===== config.mk =====
export PLATFORM = asap7
export DESIGN_NAME = counter_timer_arbiter
export DESIGN_NICKNAME = d
export VERILOG_FILES = /design/src/rtl/counter_timer_arbiter.sv
export SDC_FILE = /design/constraint.sdc
export NUM_CORES = 1
export LEC_CHECK = 0
export BUFFER_PORTS_ARGS = -buffer_cell BUFx2_ASAP7_75t_R
export CORE_AREA = 1.2 1.2 7.6 7.8
export CORNER = TC
export DETAILED_ROUTE_END_ITERATION = 10
export DIE_AREA = 0 0 8.8 9
export SLEW_MARGIN = 20
export SYNTH_ARGS = -nofsm -noshare
export SYNTH_HDL_FRONTEND = slang
export SYNTH_SLANG_ARGS = --single-unit

===== constraint.sdc =====
# times in ps, capacitances in fF
create_clock -name clock -period 340 [get_ports clock]
set_clock_uncertainty 5 [all_clocks]
set_input_delay 0 -clock clock [delete_from_list [all_inputs] [get_ports clock]]
set_output_delay 0 -clock clock [all_outputs]
set_load 0.5 [all_outputs]

===== src/rtl/counter_timer_arbiter.sv =====
// counter_timer_arbiter
//
// Shares one external W-bit up-counter between N_REQ requesters as a timed
// interval resource. Requesters are served round-robin. For each grant the
// counter is cleared for one cycle and then enabled until it reaches the
// owner's requested length. After that the owner receives a one-cycle done pulse.
//
// Ports:
//   clock      - system clock, rising edge
//   reset      - asynchronous, active-high reset
//   req        - level request per requester, held until its done pulse
//   len        - per-requester interval length, requester i at [i*CNT_W +: CNT_W]
//   count      - current value of the shared counter
//   cnt_reset  - synchronous clear to the counter
//   cnt_enable - count enable to the counter
//   grant      - one-hot owner of the counter, zero when idle
//   cur_id     - index of the current owner, valid while busy
//   done       - one-cycle pulse to the owner at interval end
//   busy       - high whenever an interval is in progress

module counter_timer_arbiter #(
    parameter int unsigned N_REQ = 4,
    parameter int unsigned ID_W  = 2,
    parameter int unsigned CNT_W = 4
) (
    input  logic                   clock,
    input  logic                   reset,
    input  logic [N_REQ-1:0]       req,
    input  logic [N_REQ*CNT_W-1:0] len,
    input  logic [CNT_W-1:0]       count,
    output logic                   cnt_reset,
    output logic                   cnt_enable,
    output logic [N_REQ-1:0]       grant,
    output logic [ID_W-1:0]        cur_id,
    output logic [N_REQ-1:0]       done,
    output logic                   busy
);

    localparam logic [1:0] IDLE  = 2'd0;
    localparam logic [1:0] CLEAR = 2'd1;
    localparam logic [1:0] RUN   = 2'd2;
    localparam logic [1:0] DONE  = 2'd3;

    logic [1:0]       state_q, state_d;
    logic [ID_W-1:0]  cur_id_q, cur_id_d;
    logic [ID_W-1:0]  rr_q, rr_d;
    logic [CNT_W-1:0] target_q, target_d;

    logic             found;
    logic [ID_W-1:0]  winner;
    logic [ID_W-1:0]  sel;
    logic [N_REQ-1:0] owner_oh;

    // Round-robin pick: first asserted request at or after rr_q, wrapping.
    always_comb begin
        found  = 1'b0;
        winner = '0;
        sel    = '0;
        for (int unsigned k = 0; k < N_REQ; k++) begin
            sel = ID_W'((32'(rr_q) + k) % N_REQ);
            if (!found && req[sel]) begin
                found  = 1'b1;
                winner = sel;
            end
        end
    end

    always_comb begin
        state_d  = state_q;
        cur_id_d = cur_id_q;
        rr_d     = rr_q;
        target_d = target_q;
        case (state_q)
            IDLE: begin
                if (found) begin
                    cur_id_d = winner;
                    target_d = len[winner*CNT_W +: CNT_W];
                    state_d  = CLEAR;
                end
            end
            CLEAR: begin
                state_d = (target_q == '0) ? DONE : RUN;
            end
            RUN: begin
                // The edge leaving RUN is the one that brings the counter to target.
                if (count == target_q - CNT_W'(1)) begin
                    state_d = DONE;
                end
            end
            DONE: begin
                state_d = IDLE;
                rr_d    = (cur_id_q == ID_W'(N_REQ - 1)) ? '0 : cur_id_q + ID_W'(1);
            end
            default: begin
                state_d = IDLE;
            end
        endcase
    end

    always_ff @(posedge clock or posedge reset) begin
        if (reset) begin
            state_q  <= IDLE;
            cur_id_q <= '0;
            rr_q     <= '0;
            target_q <= '0;
        end else begin
            state_q  <= state_d;
            cur_id_q <= cur_id_d;
            rr_q     <= rr_d;
            target_q <= target_d;
        end
    end

    // Outputs are decoded from registered state only.
    assign owner_oh   = N_REQ'(1) << cur_id_q;
    assign busy       = (state_q != IDLE);
    assign cnt_reset  = (state_q == CLEAR);
    assign cnt_enable = (state_q == RUN);
    assign grant      = busy ? owner_oh : '0;
    assign done       = (state_q == DONE) ? owner_oh : '0;
    assign cur_id     = cur_id_q;

endmodule


===== asap7_excerpts/config.mk =====
# Some lines of asap7/config.mk
# A value set with ?= is a default, which the design's own settings replace.
export DONT_USE_CELLS          = *x1p*_ASAP7* *xp*_ASAP7*
export DONT_USE_CELLS          += SDF* ICG*
export IO_PLACER_H             ?= M4
export IO_PLACER_V             ?= M5
export MIN_ROUTING_LAYER       ?= M2
export MIN_CLK_ROUTING_LAYER   ?= M4
export MAX_ROUTING_LAYER       ?= M7

===== asap7_excerpts/tech.lef =====
# Some lines of asap7/lef/asap7_tech_1x_201209.lef
LAYER M2
  TYPE ROUTING ;
  DIRECTION HORIZONTAL ;
  WIDTH 0.018 ;
  PITCH 0.045 0.036 ;
END M2
LAYER M3
  TYPE ROUTING ;
  DIRECTION VERTICAL ;
  PITCH 0.036 ;
  WIDTH 0.018 ;
END M3
LAYER M4
  TYPE ROUTING ;
  DIRECTION HORIZONTAL ;
  PITCH 0.048 ;
  WIDTH 0.024 ;
END M4
LAYER M5
  TYPE ROUTING ;
  DIRECTION VERTICAL ;
  PITCH 0.048 ;
  WIDTH 0.024 ;
END M5
LAYER M6
  TYPE ROUTING ;
  DIRECTION HORIZONTAL ;
  PITCH 0.064 ;
  WIDTH 0.032 ;
END M6
LAYER M7
  TYPE ROUTING ;
  DIRECTION VERTICAL ;
  PITCH 0.064 ;
  WIDTH 0.032 ;
  TYPE ROUTING ;
  DIRECTION VERTICAL ;
END M7
# Some lines of asap7/lef/asap7sc7p5t_28_R_1x_220121a.lef
SITE asap7sc7p5t
  CLASS CORE ;
  SIZE 0.054 BY 0.270 ;
END asap7sc7p5t

===== asap7_excerpts/setRC.tcl =====
# Some lines of asap7/setRC.tcl
# Resistance in kohm and capacitance in fF, per um of wire. Final timing uses extracted values instead.
set_layer_rc -layer M2 -resistance 4.62311E-02 -capacitance 1.84542E-01
set_layer_rc -layer M3 -resistance 3.63251E-02 -capacitance 1.53955E-01
set_layer_rc -layer M4 -resistance 2.03083E-02 -capacitance 1.89434E-01
set_layer_rc -layer M5 -resistance 1.93005E-02 -capacitance 1.71593E-01
set_layer_rc -layer M6 -resistance 1.18619E-02 -capacitance 1.76146E-01
set_layer_rc -layer M7 -resistance 1.25311E-02 -capacitance 1.47030E-01
set_wire_rc -signal -resistance 3.23151E-02 -capacitance 1.73323E-01
set_wire_rc -clock -resistance 5.13971E-02 -capacitance 1.44549E-01

===== asap7_excerpts/cells.lib =====
/* An excerpt, not the whole library; the values are those that the flow read. It holds, for a
   selection of cell families, the type with the most instances after synthesis of the first run.
   Some cells of the worst setup path after synthesis of the first run are included. Delay tables
   are given for some arcs of that path. Of an arc's conditions, only those that set its delay on
   the path are kept. The other tables are samples, cut to their first index points. Units and
   nominal conditions, the same in each file, are given once. Everything else is left out. */
/* asap7/lib/NLDM/asap7sc7p5t_INVBUF_RVT_TT_nldm_220122.lib.gz */
library (asap7sc7p5t_INVBUF_RVT_TT_nldm_211120) {
  delay_model : table_lookup;
  capacitive_load_unit (1,ff);
  leakage_power_unit : "1pW";
  time_unit : "1ps";
  voltage_unit : "1V";
  input_threshold_pct_fall : 50;
  input_threshold_pct_rise : 50;
  nom_temperature : 25;
  nom_voltage : 0.7;
  output_threshold_pct_fall : 50;
  output_threshold_pct_rise : 50;
  slew_lower_threshold_pct_fall : 10;
  slew_lower_threshold_pct_rise : 10;
  slew_upper_threshold_pct_fall : 90;
  slew_upper_threshold_pct_rise : 90;
  operating_conditions (PVT_0P7V_25C) {
    process : 1;
    temperature : 25;
    voltage : 0.7;
  }
  cell (INVx1_ASAP7_75t_R) {
    area : 0.04374;
    leakage_power () {
      value : 51.1588;
    }
    pin (Y) {
      direction : output;
      function : "!A";
    }
    pin (A) {
      direction : input;
      capacitance : 0.619928;
    }
  }
}
/* asap7/lib/NLDM/asap7sc7p5t_OA_RVT_TT_nldm_211120.lib.gz */
library (asap7sc7p5t_OA_RVT_TT_nldm_211120) {
  lu_table_template (delay_template_7x7_x1) {
    variable_1 : input_net_transition;
    variable_2 : total_output_net_capacitance;
  }
  cell (OA211x2_ASAP7_75t_R) {
    area : 0.11664;
    leakage_power () {
      value : 158.446;
    }
    pin (Y) {
      direction : output;
      function : "(A1 * B * C) + (A2 * B * C)";
      timing () {
        related_pin : "C";
        timing_sense : positive_unate;
        timing_type : combinational;
        when : "(A1 * A2 * B)";
        cell_fall (delay_template_7x7_x1) {
          index_1 ("5, 10, 20, 40, 80, 160, 320");
          index_2 ("1.44, 2.88, 5.76, 11.52, 23.04, 46.08, 92.16");
          values ( \
            "37.0058, 41.0607, 47.5157, 58.1901, 77.7215, 115.512, 190.652", \
            "38.6479, 42.7264, 49.1665, 59.8445, 79.4002, 117.215, 192.336", \
            "42.104, 46.1781, 52.5883, 63.3702, 82.926, 120.724, 195.861", \
            "49.774, 53.8421, 60.2916, 71.0875, 90.6308, 128.458, 203.58", \
            "64.0913, 68.2256, 74.6866, 85.4773, 104.973, 142.811, 217.838", \
            "86.499, 91.0953, 98.195, 109.334, 129.061, 166.855, 241.953", \
            "118.42, 123.889, 131.769, 143.737, 163.894, 201.632, 276.585" \
          );
        }
      }
    }
    pin (A1) {
      direction : input;
      capacitance : 0.488092;
    }
    pin (A2) {
      direction : input;
      capacitance : 0.516908;
    }
    pin (B) {
      direction : input;
      capacitance : 0.393812;
    }
    pin (C) {
      direction : input;
      capacitance : 0.404454;
    }
  }
}
/* asap7/lib/NLDM/asap7sc7p5t_SEQ_RVT_TT_nldm_220123.lib */
library (asap7sc7p5t_SEQ_RVT_TT_nldm_220123) {
  power_lut_template (passive_power_template_7x1) {
    variable_1 : input_transition_time;
  }
  cell (DFFASRHQNx1_ASAP7_75t_R) {
    area : 0.37908;
    leakage_power () {
      value : 288.555;
    }
    pin (QN) {
      direction : output;
      function : "IQN";
    }
    pin (CLK) {
      direction : input;
      capacitance : 0.462899;
      internal_power () {
        when : "(!D * !RESETN * !SETN * !QN)";
        rise_power (passive_power_template_7x1) {
          index_1 ("5, 10, 20");
          values ( \
            "0.267014, 0.264108, 0.259228" \
          );
        }
      }
    }
    pin (D) {
      direction : input;
      capacitance : 0.561679;
    }
    pin (RESETN) {
      direction : input;
      capacitance : 0.73979;
    }
    pin (SETN) {
      direction : input;
      capacitance : 1.07945;
    }
    ff (IQN,IQNN) {
      clear : "!SETN";
      clocked_on : "CLK";
      next_state : "!D";
      preset : "!RESETN";
    }
  }
}
/* asap7/lib/NLDM/asap7sc7p5t_SIMPLE_RVT_TT_nldm_211120.lib.gz */
library (asap7sc7p5t_SIMPLE_RVT_TT_nldm_211120) {
  lu_table_template (delay_template_7x7_x1) {
    variable_1 : input_net_transition;
    variable_2 : total_output_net_capacitance;
  }
  cell (AND2x2_ASAP7_75t_R) {
    area : 0.08748;
    leakage_power () {
      value : 149.786;
    }
    pin (Y) {
      direction : output;
      function : "(A * B)";
    }
    pin (A) {
      direction : input;
      capacitance : 0.483326;
    }
    pin (B) {
      direction : input;
      capacitance : 0.526322;
    }
  }
  cell (OR4x1_ASAP7_75t_R) {
    area : 0.10206;
    pin (Y) {
      direction : output;
      function : "(A) + (B) + (C) + (D)";
      timing () {
        related_pin : "D";
        timing_sense : positive_unate;
        timing_type : combinational;
        cell_fall (delay_template_7x7_x1) {
          index_1 ("5, 10, 20, 40, 80, 160, 320");
          index_2 ("0.72, 1.44, 2.88, 5.76, 11.52, 23.04, 46.08");
          values ( \
            "36.674, 40.7448, 47.3437, 58.3922, 78.1093, 115.792, 190.54", \
            "37.6846, 41.7428, 48.3407, 59.393, 79.099, 116.809, 191.546", \
            "39.549, 43.6281, 50.2253, 61.2706, 80.98, 118.685, 193.412", \
            "42.9612, 47.0284, 53.5922, 64.6341, 84.3385, 122.039, 196.768", \
            "47.8582, 52.0525, 58.8766, 70.0989, 89.9795, 127.712, 202.461", \
            "54.7942, 59.236, 66.3184, 77.8726, 98.0583, 136.125, 210.858", \
            "65.7483, 70.5089, 78.165, 90.1969, 110.737, 148.931, 224.166" \
          );
        }
      }
    }
    pin (A) {
      direction : input;
      capacitance : 0.596175;
    }
    pin (B) {
      direction : input;
      capacitance : 0.551855;
    }
    pin (C) {
      direction : input;
      capacitance : 0.547777;
    }
    pin (D) {
      direction : input;
      capacitance : 0.567232;
    }
  }
}

# After elaboration in Yosys (flattened, before gate mapping)
# Cells that the tools add are included.
[word_totals] reg_bits=10 elab_cells=56 input_bits=26 output_inout_bits=13
[op_classes] add_sub_neg=5 n_eq_ne=7 n_shift=2 magnitude_cmp=4 n_mux=23 reduce_logical=11
[op_table] operator="$shiftx 16x5->4" n=1
[op_table] operator="$mux 2" n=7
[op_table] operator="$lt 2x3->1 const B" n=4
[op_table] operator="$mux 1" n=9
[op_table] operator="$bmux 1 s2" n=4
[op_table] operator="$mux 4" n=2
[op_table] operator="$pmux 2 s4" n=1
[op_table] operator="$eq 2x2->1 const B" n=3
[op_table] operator="$add 2x1->2 const B" n=2
[op_table] operator="$add 2x2->2 const B" n=2
[op_table] operator="$eq 4x4->1" n=1
[op_table] operator="$logic_not 4->1" n=1
[op_table] operator="$reduce_and 2->1" n=2
[op_table] operator="$shl 1x2->4 const A" n=1
[op_table] operator="$sub 4x1->4 const B" n=1
[op_table] operator="$logic_and 1x1->1" n=3
[op_table] operator="$logic_not 1->1" n=3
[op_table] operator="$eq 2x1->1 const B" n=1
[op_table] operator="$logic_not 2->1" n=1
[op_table] operator="$ne 2x1->1 const B" n=1
[op_table] operator="$ne 2x2->1 const B" n=1
[op_table] operator="$reduce_bool 2->1" n=1

# Logic depth before layout (Yosys ltp)
# Gate-level depths: netlist of the first run.
[depth] ltp_word=14 ltp_mapped=6 ltp_nobuf=5

# Worst setup path before layout of the first run
# OpenSTA, ideal clock, no wires.
[synth_path] path_kind="reg-to-reg" from="reg rr_q[1]" to="reg target_q[3]" synth_period_minus_slack_ps=263.7 required_ps=326.5 path_stages_with_launch=6 arrival_ps=250.2 n_path_buf=0 setup_time_ps=8.5 path_slack_ps=76.3 cell_sequence="DFFASRHQNx1 -> INVx2 -> AOI221x1 -> OA211x2 -> OR4x1 -> OA211x2"
[synth_between] elab_chain_len=13 word_cells_on_any_way=27 classes_between="3 x add/sub; 1 x shift; 16 x mux; 7 x reduce/logical"
[synth_lines] element="start, declared" line_no="46" text="logic [ID_W-1:0] rr_q, rr_d;"
[synth_lines] element="start signal, assigned" line_no="109" text="rr_q <= rr_d;"
[synth_lines] element="branches (longest 13 deep; another with $add 2x1->2)"
[synth_lines] element="end signal, assigned" line_no="110" text="target_q <= target_d;"
[synth_lines] element="end, declared" line_no="47" text="logic [CNT_W-1:0] target_q, target_d;"
# Parallel ways; which one is timed is not known. The select of a mux whose other input is x is not followed.
# A chain may end at the register's enable or synchronous reset.

# Final worst setup path of the first run
# Same ends and word-level chain as after synthesis.

# Use of the excerpt's cells after synthesis of the first run
[synth_cells_by_type] cell="OA211x2" n=16 total_area_um2=1.866
[synth_cells_by_type] cell="INVx1" n=13 total_area_um2=0.569
[synth_cells_by_type] cell="DFFASRHQNx1" n=10 total_area_um2=3.791
[synth_cells_by_type] cell="AND2x2" n=10 total_area_um2=0.875
[synth_cells_by_type] cell="OR4x1" n=1 total_area_um2=0.102
[synth_cells_by_type] cell="types not in the excerpt (21)" n=58 total_area_um2=6.459
[synth_cells_by_type] cell="total" n=108 total_area_um2=13.661

# Cell delays on the worst setup path before layout of the first run
# OpenSTA, ideal clock, no wires.
[synth_launch] path_kind="reg-to-reg" launch_clock_arrival_ps=0.0
[synth_arcs] cell="DFFASRHQNx1" arc="CLK -> QN" edge_in_out="rise -> fall" input_slew_ps=0.0 load_fF=4.67 cell_delay_ps=73.8
[synth_arcs] cell="INVx2" arc="A -> Y" edge_in_out="fall -> rise" input_slew_ps=49.5 load_fF=2.96 cell_delay_ps=22.0
[synth_arcs] cell="AOI221x1" arc="C -> Y" edge_in_out="rise -> fall" input_slew_ps=25.3 load_fF=4.14 cell_delay_ps=34.4
[synth_arcs] cell="OA211x2" arc="A2 -> Y" edge_in_out="fall -> fall" input_slew_ps=64.6 load_fF=0.57 cell_delay_ps=46.7
[synth_arcs] cell="OR4x1" arc="D -> Y" edge_in_out="fall -> fall" input_slew_ps=12.6 load_fF=0.40 cell_delay_ps=36.3
[synth_arcs] cell="OA211x2" arc="C -> Y" edge_in_out="fall -> fall" input_slew_ps=12.2 load_fF=0.56 cell_delay_ps=36.9
[synth_path_end] arrival_ps=250.2 required_ps=326.5 path_slack_ps=76.3

==> results of run 1 <==
==> cell families (layout without fill, tap and decap cells) <==
family / Yosys count / after routing / share of synthesized area, %
AOI/OAI and AO/OA: 43 / 43 / 38.6
DFF: 10 / 10 / 27.7
buffers and inverters: 15 / 61 / 5.66
other: 1 / 10 / 0.320
and+or+nand+nor: 35 / 35 / 22.9
xor gates and xnor gates: 4 / 4 / 4.70
==> power by group through the flow <==
stage	sequential [mW]	combinational (mW)	clock, mW
after floorplan	0.0851	0.161	0
after global placement	0.0881	0.199	0
after detailed placement	0.0887	0.200	0
after CTS	0.0878	0.202	0.0320
after global routing	0.0899	0.212	0.0333
final	0.0875	0.199	0.0315
==> cell type report <==
cell class	instances	share of cell area (%)
Tie cell	10	2.33
Inverter	14	3.34
Timing Repair Buffer	43	16.7
Tap cell	46	7.14
Sequential cell	10	20.2
Multi-Input combinational cell	82	48.2
Clock buffer	4	2.10
==> sequential cells by signal, indices dropped and copies added, names as in the netlist <==
name,count
target_q,4
cur_id,2
rr_q,2
state_q,2
==> worst register-to-register path: cells and delay by family, from the launching register on <==
| family | cells | stage delay (ps) |
|---|---|---|
| AOI/OAI and AO/OA | 3 | 126 |
| DFF | 1 | 83 |
| and+or+nand+nor | 1 | 37 |
| buffers and inverters | 1 | 24 |
==> timing repair <==
item / 4_1_cts / 5_1_grt
endpoints found under the hold margin: 13 / 0
hold buffers: 5 / 0
endpoints found under the setup margin: 0 / 0
==> layout by cell type, fill, tap and decap left out, types with 2 or more instances in the layout <==
| cell | count |
|---|---|
| NAND2x1 | 7 |
| DFFASRHQNx1 | 10 |
| INVx1 | 13 |
| OA21x2 | 4 |
| NOR2x1 | 6 |
| AND2x2 | 10 |
| XNOR2x2 | 3 |
| TIEHIx1 | 10 |
| AOI221x1 | 3 |
| OA211x2 | 16 |
| OAI21x1 | 2 |
| BUFx2 | 46 |
| OR2x2 | 2 |
| AND3x1 | 7 |
| AO221x1 | 2 |
| AO21x1 | 9 |
| AO221x2 | 3 |
==> routing by layer <==
metal / vias up / wire, µm
M7: - / 0
M6: 0 / 0
M5: 0 / 22
M4: 22 / 32
M3: 66 / 136
M2: 643 / 117
M1: 496 / -
==> path summary, 6_finish.rpt <==
check	startpoint	to	slack [ps]
setup / recovery	rr_q[1]	target_q[3]	62
hold / removal	len[11]	target_q[3]	2
setup reg to reg	rr_q[1]	target_q[3]	62
hold reg to reg	target_q[0]	target_q[0]	82
max in group asynchronous	reset	cur_id[1]	303
min in group asynchronous	reset	target_q[2]	5
==> stage by stage <==
stage                     setup WS (ps)  power (mW)  cells  hold slack [ps]
final                              62.2       0.318    209             2.39
after global routing               52.5       0.335    209            0.651
after CTS                          61.9       0.321    209             1.43
after detailed placement           62.3       0.289    200             18.5
after global placement             66.8       0.287    200             18.4
after floorplan                    76.3       0.246    117            -5.41
==> results.md, run 1 <==
- Routed WL: 308 µm
- Synth Cell Area: 13.7 µm²
- CTS Buf Count: 3
- Gr ovfl total: 0
- Drt first pass iters: 3
- Final cell utilization of the core: 47.9%
- Clock Path Buffers: 2
- CP max stage delay: 83 ps
- Worst-margin pin slew: 89.4 ps
- Status: finished clean
- Fin. Hold Viols: 0
- Routability-driven placement congestion ratio: 0.479
- Path depth of the worst reg2reg path: 5
- Setup Buffers After CTS: 0
- Worst-path clk slew: 21 ps
- FF+latch area: 3.79 µm²
- Setup crit start kind: register
- Max Transition Viols Final: 0
- Fin nets: 190
- Core area: 39.2 µm²
- Min cycle time layout: 278 ps
- Internal: 0.193 mW
- Clock power share: 9.9%
- DIE AREA: 79.2 µm²
- Syn Inst Count: 108
- GRT M3 Usage: 9.37%
- Cell leakage power: 13.0 nW
- Post-synthesis sequential area ratio: 27.7%
- Initial core utilization: 34.8%
- Warnings from Yosys: 1
- Latest clock arrival within the worst-skew pair: 41 ps
- Peak Freq: 3.60 GHz
- Flop pwr share: 27.5%
- Most common flop cell mapped by yosys: DFFASRHQNx1
- Synth top area share: 27.7%
- Mean post-synth cell area: 0.126 µm²
- CP cell instances: INVx2 -> AOI221x1 -> OA211x2 -> OR4x1 -> OA211x2
- P&R area growth vs syn: 37.5%
- HP Class: input pin to register
- Ranking of synthesized cells by area: DFFASRHQNx1, OA211x2, AND2x2, AO21x1, AND3x1
- WL per Instance: 1.47 µm
- Crit Path Class: register to register
- H-tree level count: 1
- Share of layout cells above drive strength 1: 54.6%
- Logic gate share of total power: 62.6%
- #FFs+latches synth: 10
- Die Ht: 9 µm
- CTS tree: done
- Unique masters post-synth: 26
- Pin count of the biggest net entering global routing: 11
- Fill count: 225
- Top-count cell post-synth: OA211x2
- CP arrival: 310 ps
- IR drop worst, VDD: 3.57 mV
- Slew headroom: 72.1%
- All-layer global routing usage: 5.08%
- Global-route wire length before repair: 513 µm
- Finish-stage setup viols: 0
- Ys async rst share: 100%
- Crit end category: register
- Num ports: 39
- # DRC: 0
- Row cnt: 23
- M4 Usage GRT: 2.80%
- I/O Buffers: 38
- Fin area: 18.8 µm²
- Sink Count: 10
- CP bufs+invs: 1
- Hold path depth: 3
- Max FO, Critical Path: 8
- M2 usage: 10.3%
- Initial DRC count: 5
- Routed Antenna Nets: 0
- N_diodes: 0
- Cts repair resizes: 0
- Critical Path Slowest Stage Cell: DFFASRHQNx1
- Via Count: 1227
- Vias in the first global route: 1214
- DR vias/cell: 5.87
- RSZ-0062 raised after global routing: false
- Dpl hpwl: 263 µm
- CTS root buffer: BUFx2
- Setup TNS: 0 ps
- Switching share of power: 39.4%
- Psw: 0.125 mW
- Most Crowded Layer GR: M2
- Crit path max-delay family: compound AO/OA/AOI/OAI gates
- Final period utilization: 81.7%
- Multi-input logic area: 9.05 µm²
- Worst path depth: 5
- Max_cap viols: 0
- Die X: 8.80 µm
- Critical Path Most Common Cell: OA211x2
- Most instantiated cells after synthesis: OA211x2, INVx1, AND2x2, DFFASRHQNx1, AO21x1
- Area leader, netlist: DFFASRHQNx1
- Required @ worst endpoint: 373 ps
- Post-Place Cell Area: 18.0 µm²
- Power Dens Cells: 16900 nW/µm²
Power figures use the tool's default switching activity.
==> run 2: changes to the inputs <==
clock period = 269 ps   (was 340 ps; I/O delays follow)
==> run 2 against run 1 <==
Compared with the run above:
- sequential power grew 14%
- critical path depth is the same
- power grew 33%
- sequential share of layout area shrank 0.62 points
- cell count grew 3.3%
- critical path type unchanged
- largest cell class unchanged
==> results.md, run 2 (synthesis gave the netlist of run 1 again) <==
- Global-route wire length before repair: 538 µm (was 513 µm)
- Total power draw: 0.424 mW (was 0.318 mW)
- CTS root buffer: BUFx2 (unchanged)
- WL per Instance: 1.52 µm (was 1.47 µm)
- CTS tree: done (unchanged)
- All-layer global routing usage: 5.30% (was 5.08%)
- Internal: 0.260 mW (was 0.193 mW)
- Initial DRC count: 18 (was 5)
- Gr ovfl total: 0 (unchanged)
- Crit end category: register (unchanged)
- Die X: 8.80 µm (unchanged)
- Hold Slack: 4.58 ps (was 2.39 ps)
- Crit path max-delay family: compound AO/OA/AOI/OAI gates (unchanged)
- Fill count: 212 (was 225)
- H-tree level count: 1 (unchanged)
- Path depth of the worst reg2reg path: 5 (unchanged)
- # DRC: 0 (unchanged)
- Vias in the first global route: 1185 (was 1214)
- Slew headroom: 72.4% (was 72.1%)
- N_diodes: 0 (unchanged)
- Initial core utilization: 34.8% (unchanged)
- Routed WL: 328 µm (was 308 µm)
- Critical Path Slowest Stage Cell: DFFASRHQNx1 (unchanged)
- Psw: 0.164 mW (was 0.125 mW)
- Share of layout cells above drive strength 1: 56.5% (was 54.6%)
- Required @ worst endpoint: 299 ps (was 373 ps)
- IR drop worst, VDD: 4.49 mV (was 3.57 mV)
- Pin count of the biggest net entering global routing: 11 (unchanged)
- Most frequent cells in the layout: BUFx2, OA211x2, INVx1 (unchanged)
- Dpl hpwl: 282 µm (was 263 µm)
- DIE AREA: 79.2 µm² (unchanged)
- Commonest non-fill, non-tap cell in the layout: BUFx2 (unchanged)
- Num ports: 39 (unchanged)
- Via Count: 1259 (was 1227)
- Cell leakage power: 13.8 nW (was 13.0 nW)
- Switching share of power: 38.7% (was 39.4%)
- Worst-path clk slew: 21 ps (about the same)
- Row cnt: 23 (unchanged)
- CP cell instances: BUFx3 -> AO221x1 -> OA211x2 -> OR4x1 -> OA211x2 (was INVx2 -> AOI221x1 -> OA211x2 -> OR4x1 -> OA211x2)
- Routed Antenna Nets: 0 (unchanged)
- Die Ht: 9 µm (unchanged)
- Worst-margin pin slew: 88.4 ps (was 89.4 ps)
- CTS Buf Count: 3 (unchanged)
- CP bufs+invs: 1 (unchanged)
- Flop pwr share: 23.7% (was 27.5%)
- Max FO, Critical Path: 5 (was 8)
- Max Transition Viols Final: 0 (unchanged)
- Peak Freq: 3.74 GHz (was 3.60 GHz)
- Reg2reg setup slack: 1 ps (was 62 ps)
- Fin nets: 197 (was 190)
- Clock power share: 9.3% (was 9.9%)
- Sink Count: 10 (unchanged)
- Core area: 39.2 µm² (unchanged)
- Drt first pass iters: 4 (was 3)
- Max reg flops: 4 (unchanged)
- Cts repair resizes: 0 (unchanged)
- CP arrival: 298 ps (was 310 ps)
- Logic gate share of total power: 67.0% (was 62.6%)
- Final period utilization: 99.5% (was 81.7%)
- RR Endpoint: target_q[3] (unchanged)
- DR vias/cell: 5.83 (was 5.87)
- Clock Path Buffers: 2 (unchanged)
- I/O Buffers: 38 (unchanged)
- PnR worst setup slack: 1.35 ps (was 62.2 ps)
- RSZ-0062 raised after global routing: true (was false)
- RR Startpoint: rr_q[0] (was rr_q[1])
- P&R area growth vs syn: 41.8% (was 37.5%)
- Largest register by flop count: target_q (unchanged)
- Max_cap viols: 0 (unchanged)
- Crit Path Class: register to register (unchanged)
- Routability-driven placement congestion ratio: 0.484 (was 0.479)
- Min cycle time layout: 268 ps (was 278 ps)
- Status: finished clean (unchanged)
- Finish-stage setup viols: 0 (unchanged)
- Critical Path Most Common Cell: OA211x2 (unchanged)
- CP max stage delay: 75 ps (was 83 ps)
- Setup crit start kind: register (unchanged)
- Setup Buffers After CTS: 0 (unchanged)
- Post-place setup slack: 4.79 ps (was 62.3 ps)
- Latest clock arrival within the worst-skew pair: 40 ps (was 41 ps)
- Power Dens Cells: 21900 nW/µm² (was 16900 nW/µm²)
- HP Class: input pin to asynchronous set/reset pin (was input pin to register)
- Fin. Hold Viols: 0 (unchanged)
run 2: cell count changes in the layout (fill, tap and decap cells not counted):
cell   delta
BUFx2     +1
BUFx3     +6
run 2: cell type report:
type	count	area, µm²	share of cell area (%)
Inverter	14	0.627	3.24
Multi-Input combinational cell	82	9.05	46.7
Sequential cell	10	3.79	19.6
Timing Repair Buffer	50	3.73	19.3
Clock buffer	4	0.394	2.03
Tap cell	46	1.34	6.92
Tie cell	10	0.437	2.26
run 2: routing by layer:
metal | routed length (µm) | GRT usage [%]
M5 | 20 | 2.39
M2 | 122 | 10.6
M6 | 0 | 0
M4 | 36 | 3.11
M7 | 0 | 0
M3 | 149 | 10.0
run 2: power by group through the flow:
| stage | Clock (mW) | Sequential [mW] | Combinational, mW |
|---|---|---|---|
| finish | 0.0395 | 0.100 | 0.284 |
| global route | 0.0428 | 0.103 | 0.300 |
| floorplan | 0 | 0.108 | 0.204 |
| detailed placement | 0 | 0.101 | 0.285 |
| CTS | 0.0403 | 0.101 | 0.287 |
| global placement | 0 | 0.101 | 0.282 |
run 2: how the worst max path moves through the flow:
| stage | start | end | slack (ps) | cells after the start |
|---|---|---|---|---|
| 2_1_floorplan | rr_q[1] | target_q[3] | 5 | 5 |
| 3_3_place_gp | rr_q[1] | target_q[3] | 9 | 6 |
| 3_5_place_dp | rr_q[0] | target_q[3] | 5 | 5 |
| 4_1_cts | rr_q[0] | target_q[3] | 3 | 5 |
| 5_1_grt | rr_q[0] | target_q[3] | -3 | 5 |
| 6_report | rr_q[0] | target_q[3] | 1 | 5 |
run 2: through the flow:
step	instance area (µm²)	utilization [%]	instances	TNS, ps
after floorplan	14.1	-	117	0
after global placement	18.5	47.3	206	0
after detailed placement	18.5	47.3	206	0
after CTS	19.3	49.2	215	0
after global routing	19.4	49.4	216	-2.68
final	19.4	49.4	216	0
run 2: timing repair:
action | CTS | global route
endpoints found under the hold margin | 13 | 1
setup endpoints to repair | 0 | 1
hold buffers | 5 | 1
run 2: tightest hold or removal path, stage by stage:
cell and delay (ps):
BUFx2 15, BUFx2 17, BUFx2 17, INVx1 36
==> run 3: changes to the inputs <==
CELL_PAD_IN_SITES_DETAIL_PLACEMENT = 2   (was not set)
CELL_PAD_IN_SITES_GLOBAL_PLACEMENT = 2   (was not set)
CORE_AREA = 1.2 1.2 8.1 8.3   (was 1.2 1.2 7.6 7.8)
DIE_AREA = 0 0 9.3 9.5   (was 0 0 8.8 9)
PLACE_DENSITY_LB_ADDON = 0.1   (was not set)
==> run 3 against run 2 <==
Compared with the run above:
- the run now ends with negative setup slack unresolved
- non-clock buffer count down 2
- clock-buffer cell count down 1
- power down 1.9%
- utilization down 7.9 points
- design area down 0.90%
- sequential power about the same
- hold slack worse by 2.0 ps
- critical path depth up 1
==> results.md, run 3 (synthesis gave the netlist of run 1 again) <==
- Crit Path Class: register to register (unchanged)
- Most frequent cells in the layout: BUFx2, OA211x2, INVx1 (unchanged)
- CP arrival: 297 ps (was 298 ps)
- Die X: 9.30 µm (was 8.80 µm)
- Max_cap viols: 0 (unchanged)
- Logic gate share of total power: 69.3% (was 67.0%)
- Total power draw: 0.416 mW (was 0.424 mW)
- FF+latch area: 3.79 µm² (unchanged)
- CTS root buffer: BUFx2 (unchanged)
- Sink Count: 10 (unchanged)
- P&R area growth vs syn: 40.6% (was 41.8%)
- Pin count of the biggest net entering global routing: 11 (unchanged)
- All-layer global routing usage: 5.16% (was 5.30%)
- Via Count: 1244 (was 1259)
- CP max stage delay: 65 ps (was 75 ps)
- Cts repair resizes: 0 (unchanged)
- Routability-driven placement congestion ratio: 0.508 (was 0.484)
- WL per Instance: 1.71 µm (was 1.52 µm)
- Core area: 46.3 µm² (was 39.2 µm²)
- Fin nets: 195 (was 197)
- Clock power share: 6.1% (was 9.3%)
- Initial core utilization: 29.5% (was 34.8%)
- Cell leakage power: 13.5 nW (was 13.8 nW)
- Clock Path Buffers: 2 (unchanged)
- I/O Buffers: 38 (unchanged)
- Status: finished, violations left (was finished clean)
- Drt first pass iters: 4 (unchanged)
- Power Dens Cells: 21700 nW/µm² (was 21900 nW/µm²)
- Switching share of power: 39.9% (was 38.7%)
- Setup crit start kind: register (unchanged)
- CTS tree: done (unchanged)
- IR drop worst, VDD: 2.82 mV (was 4.49 mV)
- Final period utilization: 100% (was 99.5%)
- Post-place setup slack: 3.19 ps (was 4.79 ps)
- Initial DRC count: 49 (was 18)
- Final cell utilization of the core: 41.5% (was 49.4%)
- Critical Path Slowest Stage Cell: DFFASRHQNx1 (unchanged)
- Gr ovfl total: 0 (unchanged)
- RR Startpoint: rr_q[1] (was rr_q[0])
- # DRC: 0 (unchanged)
- Post-Place Cell Area: 18.6 µm² (was 18.5 µm²)
- DIE AREA: 88.4 µm² (was 79.2 µm²)
- CTS Buf Count: 3 (unchanged)
- Finish-stage setup viols: 1 (was 0)
- Internal: 0.250 mW (was 0.260 mW)
- Crit end category: register (unchanged)
- N_diodes: 0 (unchanged)
- Vias in the first global route: 1292 (was 1185)
- Max FO, Critical Path: 5 (unchanged)
- CP bufs+invs: 1 (unchanged)
- Min cycle time layout: 270 ps (was 268 ps)
- Commonest non-fill, non-tap cell in the layout: BUFx2 (unchanged)
- Worst-path clk slew: 20 ps (was 21 ps)
- Worst setup startpoint: rr_q[1] (was rr_q[0])
- Reg2reg setup slack: -0.8 ps (was 1 ps)
- Peak Freq: 3.71 GHz (was 3.74 GHz)
- RR Endpoint: target_q[3] (unchanged)
- Max reg flops: 4 (unchanged)
- PnR worst setup slack: -0.844 ps (was 1.35 ps)
- Num ports: 39 (unchanged)
- Largest register by flop count: target_q (unchanged)
- Hold Startpoint: len[8]
- Routed Antenna Nets: 0 (unchanged)
- Dpl hpwl: 327 µm (was 282 µm)
- Path depth of the worst reg2reg path: 6 (was 5)
- Fin. Hold Viols: 0 (unchanged)
- HP Class: input pin to register (was input pin to asynchronous set/reset pin)
- Global-route wire length before repair: 589 µm (was 538 µm)
- Die Ht: 9.50 µm (was 9 µm)
- Hold path depth: 3
- RSZ-0062 raised after global routing: true (unchanged)
- Failing checks: negative setup slack
- Latest clock arrival within the worst-skew pair: 39 ps (was 40 ps)
- Psw: 0.166 mW (was 0.164 mW)
- Max Transition Viols Final: 0 (unchanged)
- Critical Path Most Common Cell: OA211x2 (unchanged)
- Final Instance Count excl. Fillers: 217 (was 216)
- Row cnt: 25 (was 23)
- Fin area: 19.2 µm² (was 19.4 µm²)
- DR vias/cell: 5.73 (was 5.83)
- Fill count: 348 (was 212)
- Hold Path Sink: target_q[0]
- Required @ worst endpoint: 296 ps (was 299 ps)
- Slew headroom: 71.3% (was 72.4%)
- Multi-input logic area: 9.05 µm² (unchanged)
- Crit path max-delay family: compound AO/OA/AOI/OAI gates (unchanged)
- Setup TNS: -0.844 ps (was 0 ps)
- Placed insts: 209 (was 206)
- Share of layout cells above drive strength 1: 55.7% (was 56.5%)
- Hold Slack: 2.57 ps (was 4.58 ps)
- Flop pwr share: 24.6% (was 23.7%)
- H-tree level count: 1 (unchanged)
- Routed WL: 371 µm (was 328 µm)
- CP cell instances: BUFx3 -> OAI21x1 -> AO221x1 -> OA211x2 -> OR4x1 -> OA211x2 (was BUFx3 -> AO221x1 -> OA211x2 -> OR4x1 -> OA211x2)
- Worst-margin pin slew: 91.9 ps (was 88.4 ps)
==> run 3: changes by cell type in the layout (fill, tap and decap cells not counted) <==
cell	before	now
BUFx3	6	8
BUFx2	47	43
BUFx8	1	0
==> run 3: worst max-delay path by stage <==
stage | cells past startpoint | to
2_1_floorplan | 5 | target_q[3]
3_3_place_gp | 6 | target_q[3]
3_5_place_dp | 6 | target_q[3]
4_1_cts | 6 | target_q[3]
5_1_grt | 6 | target_q[3]
6_report | 6 | target_q[3]
==> run 3: power by group through the flow <==
stage / clock [mW] / combinational [mW] / sequential (mW)
final: 0.0255 / 0.288 / 0.102
after global routing: 0.0273 / 0.306 / 0.105
after CTS: 0.0261 / 0.286 / 0.103
after detailed placement: 0 / 0.281 / 0.104
after global placement: 0 / 0.278 / 0.103
after floorplan: 0 / 0.204 / 0.108
==> run 3: metal layers <==
layer,up-vias,global-route usage [%],wire length [µm]
M2,664,10.1,144
M4,19,1.10,24
M1,505,-,-
M7,-,0,0
M6,0,0,0
M3,56,10.8,176
M5,0,3.06,25
==> run 3: timing repair <==
item / CTS / global route
pin swaps: 0 / 8
setup endpoints to repair: 1 / 4
gates cloned: 0 / 0
hold buffers: 2 / 0
endpoints found under the hold margin: 10 / 0
setup buffers: 1 / 2
==> run 3: layout make-up <==
class	instances	area share, %
tie cells	10	2.28
inverters	14	3.26
well taps	50	7.59
flip-flops and latches	10	19.7
repair buffers	48	18.8
clock buffers	3	1.14
multi-input cells	82	47.2
==> run 3: tightest hold or removal path: stages <==
cell and delay, ps:
BUFx2 15, AO21x1 19, AO221x2 26
